==> src/rtl/busca_instrucao_if.sv <==
// Instruction hand-off between the fetch stage and the ULA/control stage.
// The fetch stage presents opcode/endereco with valido; the consumer answers with pronto.
interface busca_instrucao_if;
    logic [3:0] opcode;
    logic [3:0] endereco;
    logic       valido;
    logic       pronto;

    modport master (
        output opcode,
        output endereco,
        output valido,
        input  pronto
    );

    modport slave (
        input  opcode,
        input  endereco,
        input  valido,
        output pronto
    );
endinterface

==> src/rtl/busca_instrucao.sv <==
// Instruction fetch stage: switch-loaded program memory, sequenced one word
// at a time onto a valid/ready bus until HALT or the last loaded word.
module busca_instrucao #(
    parameter int         PROF    = 16,
    parameter logic [3:0] OP_HALT = 4'hF
) (
    input  logic                       clock,
    input  logic                       reset_n,
    input  logic                       carregar,
    input  logic [7:0]                 dado_in,
    input  logic                       executar,
    busca_instrucao_if.master          bus,
    output logic [$clog2(PROF)-1:0]    pc,
    output logic [1:0]                 estado,
    output logic                       parado
);
    localparam int AW = $clog2(PROF);
    localparam logic [AW-1:0] PTR_ZERO = AW'(0);
    localparam logic [AW-1:0] PTR_ONE  = AW'(1);
    localparam logic [AW:0]   CNT_ZERO = (AW + 1)'(0);
    localparam logic [AW:0]   CNT_ONE  = (AW + 1)'(1);
    localparam logic [AW:0]   CNT_MAX  = (AW + 1)'(PROF);

    typedef enum logic [1:0] {
        CARGA  = 2'b00,
        BUSCA  = 2'b01,
        EMITE  = 2'b10,
        PARADO = 2'b11
    } estado_t;

    estado_t       estado_r, estado_s;
    logic [AW-1:0] pc_r, pc_s;
    logic [AW-1:0] ptr_r, ptr_s;
    logic [AW:0]   cnt_r, cnt_s;
    logic [7:0]    ir_r, ir_s;
    logic          valido_r, valido_s;
    logic          parado_r, parado_s;
    logic          mem_we_s;
    logic [AW-1:0] mem_addr_s;
    logic [7:0]    mem_r [PROF];

    // Next-state, pointer/counter and instruction-register logic
    always_comb begin
        estado_s   = estado_r;
        pc_s       = pc_r;
        ptr_s      = ptr_r;
        cnt_s      = cnt_r;
        ir_s       = ir_r;
        mem_we_s   = 1'b0;
        mem_addr_s = ptr_r;
        case (estado_r)
            CARGA: begin
                // A load in the same cycle as executar takes priority
                if (carregar) begin
                    mem_we_s = 1'b1;
                    ptr_s    = ptr_r + PTR_ONE;
                    if (cnt_r != CNT_MAX) begin
                        cnt_s = cnt_r + CNT_ONE;
                    end else begin
                        cnt_s = cnt_r;
                    end
                end else if (executar && (cnt_r != CNT_ZERO)) begin
                    estado_s = BUSCA;
                    pc_s     = PTR_ZERO;
                end else begin
                    estado_s = CARGA;
                end
            end
            BUSCA: begin
                ir_s     = mem_r[pc_r];
                estado_s = EMITE;
            end
            EMITE: begin
                if (bus.pronto) begin
                    if ((ir_r[7:4] == OP_HALT) || ({1'b0, pc_r} == (cnt_r - CNT_ONE))) begin
                        estado_s = PARADO;
                    end else begin
                        pc_s     = pc_r + PTR_ONE;
                        estado_s = BUSCA;
                    end
                end else begin
                    estado_s = EMITE;
                end
            end
            PARADO: begin
                // Loading from PARADO starts a fresh program at word 0
                if (carregar) begin
                    mem_we_s   = 1'b1;
                    mem_addr_s = PTR_ZERO;
                    ptr_s      = PTR_ONE;
                    cnt_s      = CNT_ONE;
                    estado_s   = CARGA;
                end else if (executar) begin
                    estado_s = BUSCA;
                    pc_s     = PTR_ZERO;
                end else begin
                    estado_s = PARADO;
                end
            end
            default: begin
                estado_s = CARGA;
            end
        endcase
        valido_s = (estado_s == EMITE);
        parado_s = (estado_s == PARADO);
    end

    // Control state and output registers
    always_ff @(posedge clock or negedge reset_n) begin
        if (!reset_n) begin
            estado_r <= CARGA;
            pc_r     <= PTR_ZERO;
            ptr_r    <= PTR_ZERO;
            cnt_r    <= CNT_ZERO;
            ir_r     <= 8'h00;
            valido_r <= 1'b0;
            parado_r <= 1'b0;
        end else begin
            estado_r <= estado_s;
            pc_r     <= pc_s;
            ptr_r    <= ptr_s;
            cnt_r    <= cnt_s;
            ir_r     <= ir_s;
            valido_r <= valido_s;
            parado_r <= parado_s;
        end
    end

    // Program memory; contents deliberately survive reset
    always_ff @(posedge clock) begin
        if (mem_we_s) begin
            mem_r[mem_addr_s] <= dado_in;
        end
    end

    assign bus.opcode   = ir_r[7:4];
    assign bus.endereco = ir_r[3:0];
    assign bus.valido   = valido_r;
    assign pc           = pc_r;
    assign estado       = estado_r;
    assign parado       = parado_r;
endmodule

==> src/flat_wrapper.sv <==
// flat-port wrapper written by rule: the top's interface ports become plain ports
module busca_instrucao_flat 
#(
    parameter int         PROF    = 16,
    parameter logic [3:0] OP_HALT = 4'hF
)
  (clock, reset_n, carregar, dado_in, executar, pc, estado, parado, bus_opcode, bus_endereco, bus_valido, bus_pronto);
  busca_instrucao_if bus_i ();
  input  logic clock;
  input  logic reset_n;
  input  logic carregar;
  input  logic [7:0] dado_in;
  input  logic executar;
  output logic [$clog2(PROF)-1:0] pc;
  output logic [1:0] estado;
  output logic parado;
  output wire logic [$bits(bus_i.opcode)-1:0] bus_opcode;
  output wire logic [$bits(bus_i.endereco)-1:0] bus_endereco;
  output wire logic [$bits(bus_i.valido)-1:0] bus_valido;
  input wire logic [$bits(bus_i.pronto)-1:0] bus_pronto;
  assign bus_opcode = bus_i.opcode;
  assign bus_endereco = bus_i.endereco;
  assign bus_valido = bus_i.valido;
  assign bus_i.pronto = bus_pronto;
  busca_instrucao #(.PROF(PROF), .OP_HALT(OP_HALT)) u_core (.clock(clock), .reset_n(reset_n), .carregar(carregar), .dado_in(dado_in), .executar(executar), .bus(bus_i), .pc(pc), .estado(estado), .parado(parado));
endmodule
==> config.mk <==
export PLATFORM = asap7
export DESIGN_NAME = busca_instrucao_flat
export DESIGN_NICKNAME = d
export VERILOG_FILES = /design/src/rtl/busca_instrucao_if.sv /design/src/rtl/busca_instrucao.sv /design/src/flat_wrapper.sv
export SDC_FILE = /design/constraint.sdc
export NUM_CORES = 1
export LEC_CHECK = 0
export ABC_CLOCK_PERIOD_IN_PS = 290
export BUFFER_PORTS_ARGS = -buffer_cell BUFx2_ASAP7_75t_R
export CAP_MARGIN = 20
export CORE_MARGIN = 1
export CORE_UTILIZATION = 46
export CORNER = BC
export DETAILED_ROUTE_END_ITERATION = 12
export GPL_ROUTABILITY_DRIVEN = 0
export PLACE_DENSITY = 0.69
export SLEW_MARGIN = 15
export SYNTH_ARGS = -nofsm -noshare
export SYNTH_HDL_FRONTEND = slang
export SYNTH_SLANG_ARGS = --single-unit
export TNS_END_PERCENT = 20
==> constraint.sdc <==
# times in ps, capacitances in fF
create_clock -name clock -period 290 [get_ports clock]
set_input_delay 0 -clock clock [delete_from_list [all_inputs] [get_ports clock]]
set_output_delay 0 -clock clock [all_outputs]
set_load 5 [all_outputs]
==> results of run 1 <==
worst max-delay path, stage by stage (launching register included):
cell and delay (ps):
DFFASRHQNx1 70, INVx3 28, NAND2x1 43, OAI21x1 21, AOI221x1 21, AND5x1 32
AO221x2 17
final timing paths:
path                                      from                  end  slack [ps]  cells after the start
min in group clock                    executar         u_core.pc[0]           4                      7
max reg2reg                   u_core.estado[0]         u_core.pc[2]          42                      6
min reg2reg                u_core.mem_r[11][3]  u_core.mem_r[11][3]          45                      2
max                           u_core.estado[0]         u_core.pc[2]          42                      6
max in group asynchronous              reset_n      u_core.ptr_r[3]         255                      6
min                                    reset_n      u_core.cnt_r[0]        -0.9                      6
cell families after synthesis:
kind of cell,Yosys count,share of synthesized area (%)
xor+xnor,4,0.594
compound gates,292,26.6
buf+inv,134,7.50
flops,153,42.4
other cells,1,0.0396
simple gates,276,22.9
cell usage after synthesis (2+ instances only):
master       number  area, µm²
OA21x2           60       6.12
BUFx6f            2      0.292
AO21x1          143       12.5
INVx1            72       3.15
AO32x1            2      0.233
OA211x2          56       6.53
XNOR2x2           3      0.481
BUFx4f            4      0.467
DFFHQNx1        128       37.3
BUFx2            31       2.26
AND4x2            2      0.233
OR2x2             8      0.700
NAND2x1          90       7.87
NOR2x2            3      0.437
AO221x1           3      0.437
AOI21x1           3      0.350
OR3x1            22       1.92
OAI21x1          20       2.33
INVx2             2      0.117
AND2x2           17       1.49
AND4x1            2      0.204
OR4x1             4      0.408
AND3x1           16       1.40
DFFASRHQNx1      25       9.48
NOR2x1           98       8.57
AND2x4           10       1.46
BUFx3            22       1.92
area by class of cell:
type | instances | area (µm²) | area share, %
Multi-Input combinational cell | 572 | 55.4 | 45.0
Sequential cell | 153 | 46.8 | 38.0
Timing Repair Buffer | 92 | 7.10 | 5.77
Clock buffer | 26 | 5.53 | 4.49
Inverter | 75 | 3.34 | 2.71
Tap cell | 114 | 3.32 | 2.70
Tie cell | 25 | 1.09 | 0.889
Clock inverter | 6 | 0.496 | 0.403
per-layer routing:
metal  share of wire [%]  up-vias  global-route usage, %  routed length (µm)
M2                    41     4174                   21.7                 915
M1                     -     3005                      -                   -
M5                   1.1        0                   1.66                  25
M4                   7.1       30                   2.10                 161
M3                    51      335                   19.0                1150
M6                     0        0                      0                   0
M7                     0        -                      0                   0
state kept, by name (all words and copies together), names as in the netlist:
| name | flops |
|---|---|
| u_core.parado | 1 |
| u_core.cnt_r | 5 |
| u_core.ptr_r | 4 |
| u_core.pc | 4 |
| u_core.bus.valido | 1 |
| u_core.ir_r | 8 |
| u_core.mem_r | 128 |
| u_core.estado | 2 |
metrics by stage:
stage | total power (W) | worst slack [ps] | std cells
after floorplan | 0.00365 | 79.4 | 884
after global placement | 0.00384 | 46.8 | 978
after detailed placement | 0.00385 | 48.1 | 978
after CTS | 0.00476 | 45.6 | 1063
after global routing | 0.00489 | 36.0 | 1063
final | 0.00475 | 41.9 | 1063
power by group:
group | leakage, nW | switching, W | internal [W]
Combinational | 46.5 | 0.000947 | 0.00114
Clock | 5.65 | 0.000328 | 0.000546
Sequential | 21.2 | 0.000315 | 0.00148
Total | 73.3 | 0.00159 | 0.00316
==> metrics.yaml, run 1 <==
clkLatencyLatePin_ps: 63
drive_above_1_share_pct: 30.6
clkSlewWorstSetupHoldPaths_ps: 13
finish.instance_area_um2: 123
timing.critical_path.fanout_max: 16
post_synth.cell_area_avg_um2: 0.128
outcome: "complete, but fails checks"
initial_utilization_pct: 46.5
clk_path_buf_depth: 2
io_buf_count: 28
cts_repair_resized_insts: 0
count_of_synthesis_stage_warnings_from_yosys: 1
synth.lib_cells_used.distinct: 39
netlist_area_before_placement_um2: 110
number_of_cts_inserted_buffers: 17
critical_path.endpoint_type: "register"
wire_per_inst_um: 2.12
ir_drop_uv: 10400
grt_pass1_vias: 6710
finalCriticalPeriod_ps: 248
final_nets: 949
cts_hold_repair.buffers: 53
syn-instance-count: 860
vias: 7544
final_worst_path_period_share_pct: 85.6
grt_start_max_net_pins: 61
maxClockFrequency_mhz: 4030
setup_viol_count_final: 0
initial_drt_pass_iterations: 3
critical_path_arrival_ps: 295
setup_repair_after_global_routing_missed_its_margin: "false"
postSynthRegisterBits: 153
grt_first_pass_wirelength_mm: 3.52
global_route.overflow_total: 0
route.final.wire_length_mm: 2.25
route.detailed.drc: 0
chipHeight_um: 17.5
seq_area_frac_synth_pct: 42.4
final_cell_mix: "AO21x1 (143), DFFHQNx1 (128), NOR2x1 (98), NAND2x1 (90), BUFx2 (83)"
timing.critical_path.required_ps: 337
failed_checks: "hold timing"
fin_worst_skew_ps: 3.76
worst_setup_path_start_kind: "register"
route.detailed.vias_per_inst: 7.10
report.final.hold_viol_count: 1
placementRows: 57
whs_ps: -0.919
p_leak_nw: 73.3
crit_type: "reg2reg"
top_level_ports: 29
cts_tree: "built"
power_density_nw_per_um2: 38600
post-route-util_pct: 51.8
antenna_violating_nets_post_route: 0
setup-tns-final_ps: 0
cts_setup_buffers: 0
grt_usage_pct: 9.15
max-slew-margin-rel_pct: 58.3
floorplan.die_area_um2: 306
hpwlAfterDp_mm: 1.46
postSynth.asyncResetShare_pct: 16.3
maxSlewViolCount: 0
dpl-instance-area_um2: 113
cts.sink_count: 153
postSynth.topFlopCell: "DFFHQNx1"
fillcell_total: 1249
timing_worst_slew_pin_value_ps: 133
hold_path_class: "in2async"
die_width_um: 17.5
antennaDiodeCount: 0
maxCapViolations: 0
mostFrequentLayoutCell: "AO21x1"
clock_tree.htree_level_count: 4
total_core_area_um2: 238
clk_root_buffer_cell: "BUFx4"
first_iter_violations: 149
relative_area_change_from_synthesis_to_final_layout_pct: 11.4
No activity file was read; power rests on OpenSTA's default activity.
==> run 2, diff against run 1 <==
Settings changed: ABC_CLOCK_PERIOD_IN_PS 290 to 310, RECOVER_POWER set to 100.
Clock period 290 ps to 310 ps, I/O delays scaled along.
==> run 2 against run 1 <==
Against the previous run:
- the flow now finishes without violations
- clock-buffer cell count is 3 lower
- sequential cell count unchanged
- clock skew is 0.45 ps higher
- largest power group unchanged
==> metrics.yaml, run 2 (synthesis gave the netlist of run 1 again) <==
largest_register_ffs: 128  # unchanged
top_level_ports: 29  # unchanged
layout_top_registers: "u_core.mem_r: 128 flops, u_core.ir_r: 8 flops, u_core.cnt_r: 5 flops"  # unchanged
final_worst_path_period_share_pct: 85.9  # was 85.6%
p_leak_nw: 71.0  # was 73.3 nW
report.final.hold_viol_count: 0  # was 1
power.share.switching_pct: 33.7  # was 33.4%
finish.instance_area_um2: 121  # was 123 µm²
route.detailed.vias_per_inst: 7.12  # was 7.10
worst_setup_path_start_kind: "register"  # unchanged
power_density_nw_per_um2: 35300  # was 38600 nW/µm²
grt_start_max_net_pins: 45  # was 61
crit_type: "reg2reg"  # unchanged
relative_area_change_from_synthesis_to_final_layout_pct: 9.61  # was 11.4%
share_of_power_burned_in_the_clock_network_pct: 16.0  # was 18.4%
max-slew-margin-rel_pct: 61.6  # was 58.3%
switchingPower_w: 0.00144  # was 0.00159 W
maxCapViolations: 0  # unchanged
cts_tree: "built"  # unchanged
fin_worst_skew_ps: 4.21  # was 3.76 ps
ir_drop_uv: 9380  # was 10400 µV
clkLatencyLatePin_ps: 64  # was 63 ps
cts.sink_count: 153  # unchanged
maxSlewViolCount: 0  # unchanged
setup_viol_count_final: 0  # unchanged
post-route-util_pct: 51.0  # was 51.8%
fillcell_total: 1252  # was 1249
wire_per_inst_um: 2.07  # was 2.12 µm
critical_path_arrival_ps: 315  # was 295 ps
timing.critical_path.required_ps: 359  # was 337 ps
number_of_cts_inserted_buffers: 17  # unchanged
route.m3.wl_mm: 1.11  # was 1.15 mm
wl_m2_um: 900  # was 915 µm
mostFrequentLayoutCell: "AO21x1"  # unchanged
total_core_area_um2: 238  # unchanged
finalCriticalPeriod_ps: 266  # was 248 ps
io_buf_count: 28  # unchanged
clk_path_buf_depth: 2  # unchanged
floorplan.die_area_um2: 306  # unchanged
grt_first_pass_wirelength_mm: 3.43  # was 3.52 mm
largest-register: "u_core.mem_r"  # unchanged
hpwlAfterDp_mm: 1.41  # was 1.46 mm
first_iter_violations: 184  # was 149
die_width_um: 17.5  # unchanged
cts_setup_buffers: 0  # unchanged
final_cell_mix: "AO21x1 (143), DFFHQNx1 (128), NOR2x1 (99), NAND2x1 (90), BUFx2 (88)"  # was AO21x1 (143), DFFHQNx1 (128), NOR2x1 (98), NAND2x1 (90), BUFx2 (83)
route.detailed.drc: 0  # unchanged
timing.critical_path.fanout_max: 16  # unchanged
global_route.overflow_total: 0  # unchanged
placementRows: 57  # unchanged
power_frac_comb_pct: 44.9  # was 43.9%
antenna_violating_nets_post_route: 0  # unchanged
grt_pass1_vias: 6754  # was 6710
routed.top_layer: "M5"  # unchanged
grt_usage_pct: 8.96  # was 9.15%
vias: 7564  # was 7544
chipHeight_um: 17.5  # unchanged
wl_m4_um: 166  # was 161 µm
hold_path_class: "in2reg"  # was in2async
drive_above_1_share_pct: 30.0  # was 30.6%
clock_tree.htree_level_count: 4  # unchanged
final_nets: 951  # was 949
seq_power_share_pct: 39.1  # was 37.7%
initial_drt_pass_iterations: 4  # was 3
dpl-instance-area_um2: 113  # about the same
initial_utilization_pct: 46.5  # unchanged
setup-tns-final_ps: 0  # unchanged
outcome: "finished clean"  # was complete, but fails checks
clk_root_buffer_cell: "BUFx4"  # unchanged
timing_worst_slew_pin_value_ps: 123  # was 133 ps
setup_repair_after_global_routing_missed_its_margin: "false"  # unchanged
antennaDiodeCount: 0  # unchanged
critical_path.endpoint_type: "register"  # unchanged
clkSlewWorstSetupHoldPaths_ps: 14  # was 13 ps
route.final.wire_length_mm: 2.20  # was 2.25 mm
internal_power_w: 0.00284  # was 0.00316 W
maxClockFrequency_mhz: 3750  # was 4030 MHz
run 2: cell type report:
class	instances	area, µm²	area share (%)
multi-input combinational	572	54.6	45.1
sequential	153	46.8	38.6
timing repair buffer	94	7.19	5.94
clock buffer	23	4.34	3.59
tap	114	3.32	2.75
inverter	75	3.30	2.72
tie	25	1.09	0.903
clock inverter	6	0.467	0.385
run 2: final timing paths:
kind	cells past startpoint	endpoint	slack [ps]	startpoint
worst max-delay path	6	u_core.pc[2]	44	u_core.estado[0]
worst min register to register	2	u_core.mem_r[11][3]	45	u_core.mem_r[11][3]
min in group asynchronous	7	u_core.cnt_r[4]	12	reset_n
worst min-delay path	7	u_core.pc[0]	6	executar
max in group asynchronous	7	u_core.estado[0]	268	reset_n
worst max register to register	6	u_core.pc[2]	44	u_core.estado[0]
run 2: through the flow:
stage               total power (W)  hold WS [ps]  worst slack (ps)  std cells
floorplan                   0.00341         -16.9              99.4        884
global placement            0.00357          14.9              72.1        979
detailed placement          0.00358          15.3              72.5        979
CTS                         0.00430          1.98              69.8       1061
global route                0.00442          1.83              34.6       1062
finish                      0.00428          5.51              43.6       1062
run 2: critical path, cell delays in order, from the launching register on:
cell	delay, ps
DFFASRHQNx1	62
INVx1	46
NAND2x1	50
OAI21x1	21
AOI221x1	21
AND5x1	32
AO221x2	17
run 2: timing repair:
action,CTS,global route
endpoints found under the hold margin,170,1
hold buffers,53,1
resized for setup,0,0
run 2: power groups by stage:
stage | Combinational (W) | Clock [W] | Sequential (W)
final | 0.00192 | 0.000684 | 0.00167
after global placement | 0.00187 | 0 | 0.00170
after floorplan | 0.00176 | 0 | 0.00165
after detailed placement | 0.00188 | 0 | 0.00170
after global routing | 0.00201 | 0.000712 | 0.00170
after CTS | 0.00193 | 0.000687 | 0.00168
run 2: metal layers:
layer	vias up	global-route usage, %
M1	3007	-
M2	4195	21.3
M3	327	18.3
M4	35	2.13
M5	0	1.83
M6	0	0
M7	-	0
==> run 3, diff against run 2 <==
Settings changed: PLACE_DENSITY 0.69 to 0.63.
==> run 3 against run 2 <==
Against the previous run:
- register-to-register slack lost 5 ps
- hold slack lost 3.3 ps
- fmax shrank 1.8%
- worst setup slack lost 4.9 ps
- critical endpoint is now u_core.ir_r[1]
- sequential cell count is the same
- first-iteration DRC count shrank 8.7%
==> metrics.yaml, run 3 (synthesis gave the netlist of run 1 again) <==
critical_path.endpoint_type: "register"  # unchanged
number_of_cts_inserted_buffers: 17  # unchanged
hold_path.startpoint: "dado_in[7]"  # was executar
clk_root_buffer_cell: "BUFx4"  # unchanged
total_core_area_um2: 238  # unchanged
ir_drop_uv: 10200  # was 9380 µV
grt_usage_pct: 9.44  # was 8.96%
hold_path_class: "in2reg"  # unchanged
grt_pass1_vias: 6665  # was 6754
chipHeight_um: 17.5  # unchanged
max-slew-margin-rel_pct: 60.0  # was 61.6%
route.final.wire_length_mm: 2.35  # was 2.20 mm
io_buf_count: 28  # unchanged
globalRoutem2Util_pct: 22.5  # was 21.3%
final_worst_path_period_share_pct: 87.5  # was 85.9%
largest-register: "u_core.mem_r"  # unchanged
final_cell_mix: "AO21x1 (143), DFFHQNx1 (128), NOR2x1 (101), NAND2x1 (90), BUFx2 (85)"  # was AO21x1 (143), DFFHQNx1 (128), NOR2x1 (99), NAND2x1 (90), BUFx2 (88)
vias: 7580  # was 7564
layout_top_registers: "u_core.mem_r: 128 flops, u_core.ir_r: 8 flops, u_core.cnt_r: 5 flops"  # unchanged
power_density_nw_per_um2: 35900  # was 35300 nW/µm²
hold-path-endpoint: "u_core.mem_r[10][7]"  # was u_core.pc[0]
maxSlewViolCount: 0  # unchanged
clkSlewWorstSetupHoldPaths_ps: 15  # was 14 ps
initial_drt_pass_iterations: 4  # unchanged
setup_viol_count_final: 0  # unchanged
floorplan.die_area_um2: 306  # unchanged
crit_type: "reg2reg"  # unchanged
global_route.overflow_total: 0  # unchanged
maxCapViolations: 0  # unchanged
worstReg2RegStart: "u_core.pc[0]"  # was u_core.estado[0]
final_nets: 950  # was 951
clock_tree.htree_level_count: 4  # unchanged
fin_worst_skew_ps: 5.36  # was 4.21 ps
antennaDiodeCount: 0  # unchanged
maxClockFrequency_mhz: 3690  # was 3750 MHz
report.final.hold_viol_count: 0  # unchanged
critical_path_arrival_ps: 319  # was 315 ps
fillcell_total: 1257  # was 1252
crit-reg2reg-capture: "u_core.ir_r[1]"  # was u_core.pc[2]
cts_tree: "built"  # unchanged
die_width_um: 17.5  # unchanged
setup-tns-final_ps: 0  # unchanged
clk_path_buf_depth: 2  # unchanged
p_leak_nw: 71.7  # was 71.0 nW
first_iter_violations: 168  # was 184
cts_setup_buffers: 0  # unchanged
fin_ws_ps: 38.7  # was 43.6 ps
hold_depth: 4  # was 7
cts.sink_count: 153  # unchanged
largest_register_ffs: 128  # unchanged
initial_utilization_pct: 46.5  # unchanged
placementRows: 57  # unchanged
grt_start_max_net_pins: 52  # was 45
worst_setup_path_start_kind: "register"  # unchanged
timing.critical_path.fanout_max: 19  # was 16
clkLatencyLatePin_ps: 64  # about the same
wire_per_inst_um: 2.21  # was 2.07 µm
drive_above_1_share_pct: 29.7  # was 30.0%
route.detailed.vias_per_inst: 7.13  # was 7.12
grt_first_pass_wirelength_mm: 3.60  # was 3.43 mm
worst_slack_after_detailed_placement_ps: 62.1  # was 72.5 ps
crit_path_start: "u_core.pc[0]"  # was u_core.estado[0]
timing.critical_path.required_ps: 358  # was 359 ps
mostFrequentLayoutCell: "AO21x1"  # unchanged
groute.layer.m4.usage_pct: 2.07  # was 2.13%
route.detailed.drc: 0  # unchanged
busiest_layer: "M2"  # unchanged
antenna_violating_nets_post_route: 0  # unchanged
r2r_cells: 6  # unchanged
top_level_ports: 29  # unchanged
setup.reg_to_reg.worst_slack_ps: 39  # was 44 ps
finalCriticalPeriod_ps: 271  # was 266 ps
gr_layer_usage_m3_pct: 19.9  # was 18.3%
hpwlAfterDp_mm: 1.58  # was 1.41 mm
timing_worst_slew_pin_value_ps: 128  # was 123 ps
setup_repair_after_global_routing_missed_its_margin: "false"  # unchanged
relative_area_change_from_synthesis_to_final_layout_pct: 10.6  # was 9.61%
outcome: "finished clean"  # unchanged
[run 3: metrics by stage]
step	hold WS [ps]	std cells	instance area, µm²	total power (W)	utilization (%)
4_1_cts	0.141	1063	123	0.00441	51.9
6_report	2.20	1063	122	0.00438	51.4
5_1_grt	2.78	1063	122	0.00452	51.4
3_5_place_dp	15.3	980	113	0.00361	47.7
3_3_place_gp	14.9	980	113	0.00361	47.7
2_1_floorplan	-16.9	884	112	0.00341	-
[run 3: layout make-up]
cell class	count	area (µm²)	share of cell area [%]
clock buffer	20	4.36	3.57
clock inverter	11	1.82	1.49
inverter	75	3.28	2.68
multi-input combinational	572	54.5	44.6
sequential	153	46.8	38.3
tap	114	3.32	2.72
tie	25	1.09	0.895
timing repair buffer	93	7.07	5.79
[run 3: metal layers]
layer | vias to the layer above | wire [µm] | share of wire, %
M7 | - | 0 | 0
M6 | 0 | 0 | 0
M5 | 0 | 22 | 0.94
M4 | 31 | 160 | 6.8
M3 | 327 | 1190 | 51
M2 | 4215 | 980 | 42
M1 | 3007 | - | -
[run 3: how the worst max path moves through the flow]
stage	end	slack (ps)	cells past startpoint
2_1_floorplan	u_core.mem_r[11][0]	99	8
3_3_place_gp	u_core.ir_r[6]	62	7
3_5_place_dp	u_core.ir_r[4]	62	7
4_1_cts	u_core.mem_r[1][3]	55	5
5_1_grt	u_core.ir_r[1]	32	6
6_report	u_core.ir_r[1]	39	6
[run 3: report_power, final]
group          switching, W  internal, W  leakage [nW]  total (W)
Clock              0.000344     0.000428          5.18   0.000772
Sequential         0.000295      0.00138          21.2    0.00168
Combinational      0.000881      0.00105          45.3    0.00194
Total               0.00152      0.00286          71.7    0.00438
[run 3: critical path: stages, from the launching register on]
cell and delay (ps):
DFFASRHQNx1 83, INVx1 73, AO21x1 34, OAI21x1 10, OA211x2 22, AO21x1 12
OA21x2 15
[run 3: what timing repair did]
item | CTS | global route
endpoints found under the setup margin | 0 | 0
hold buffers | 52 | 0
endpoints found under the hold margin | 170 | 0
resized for setup | 0 | 0
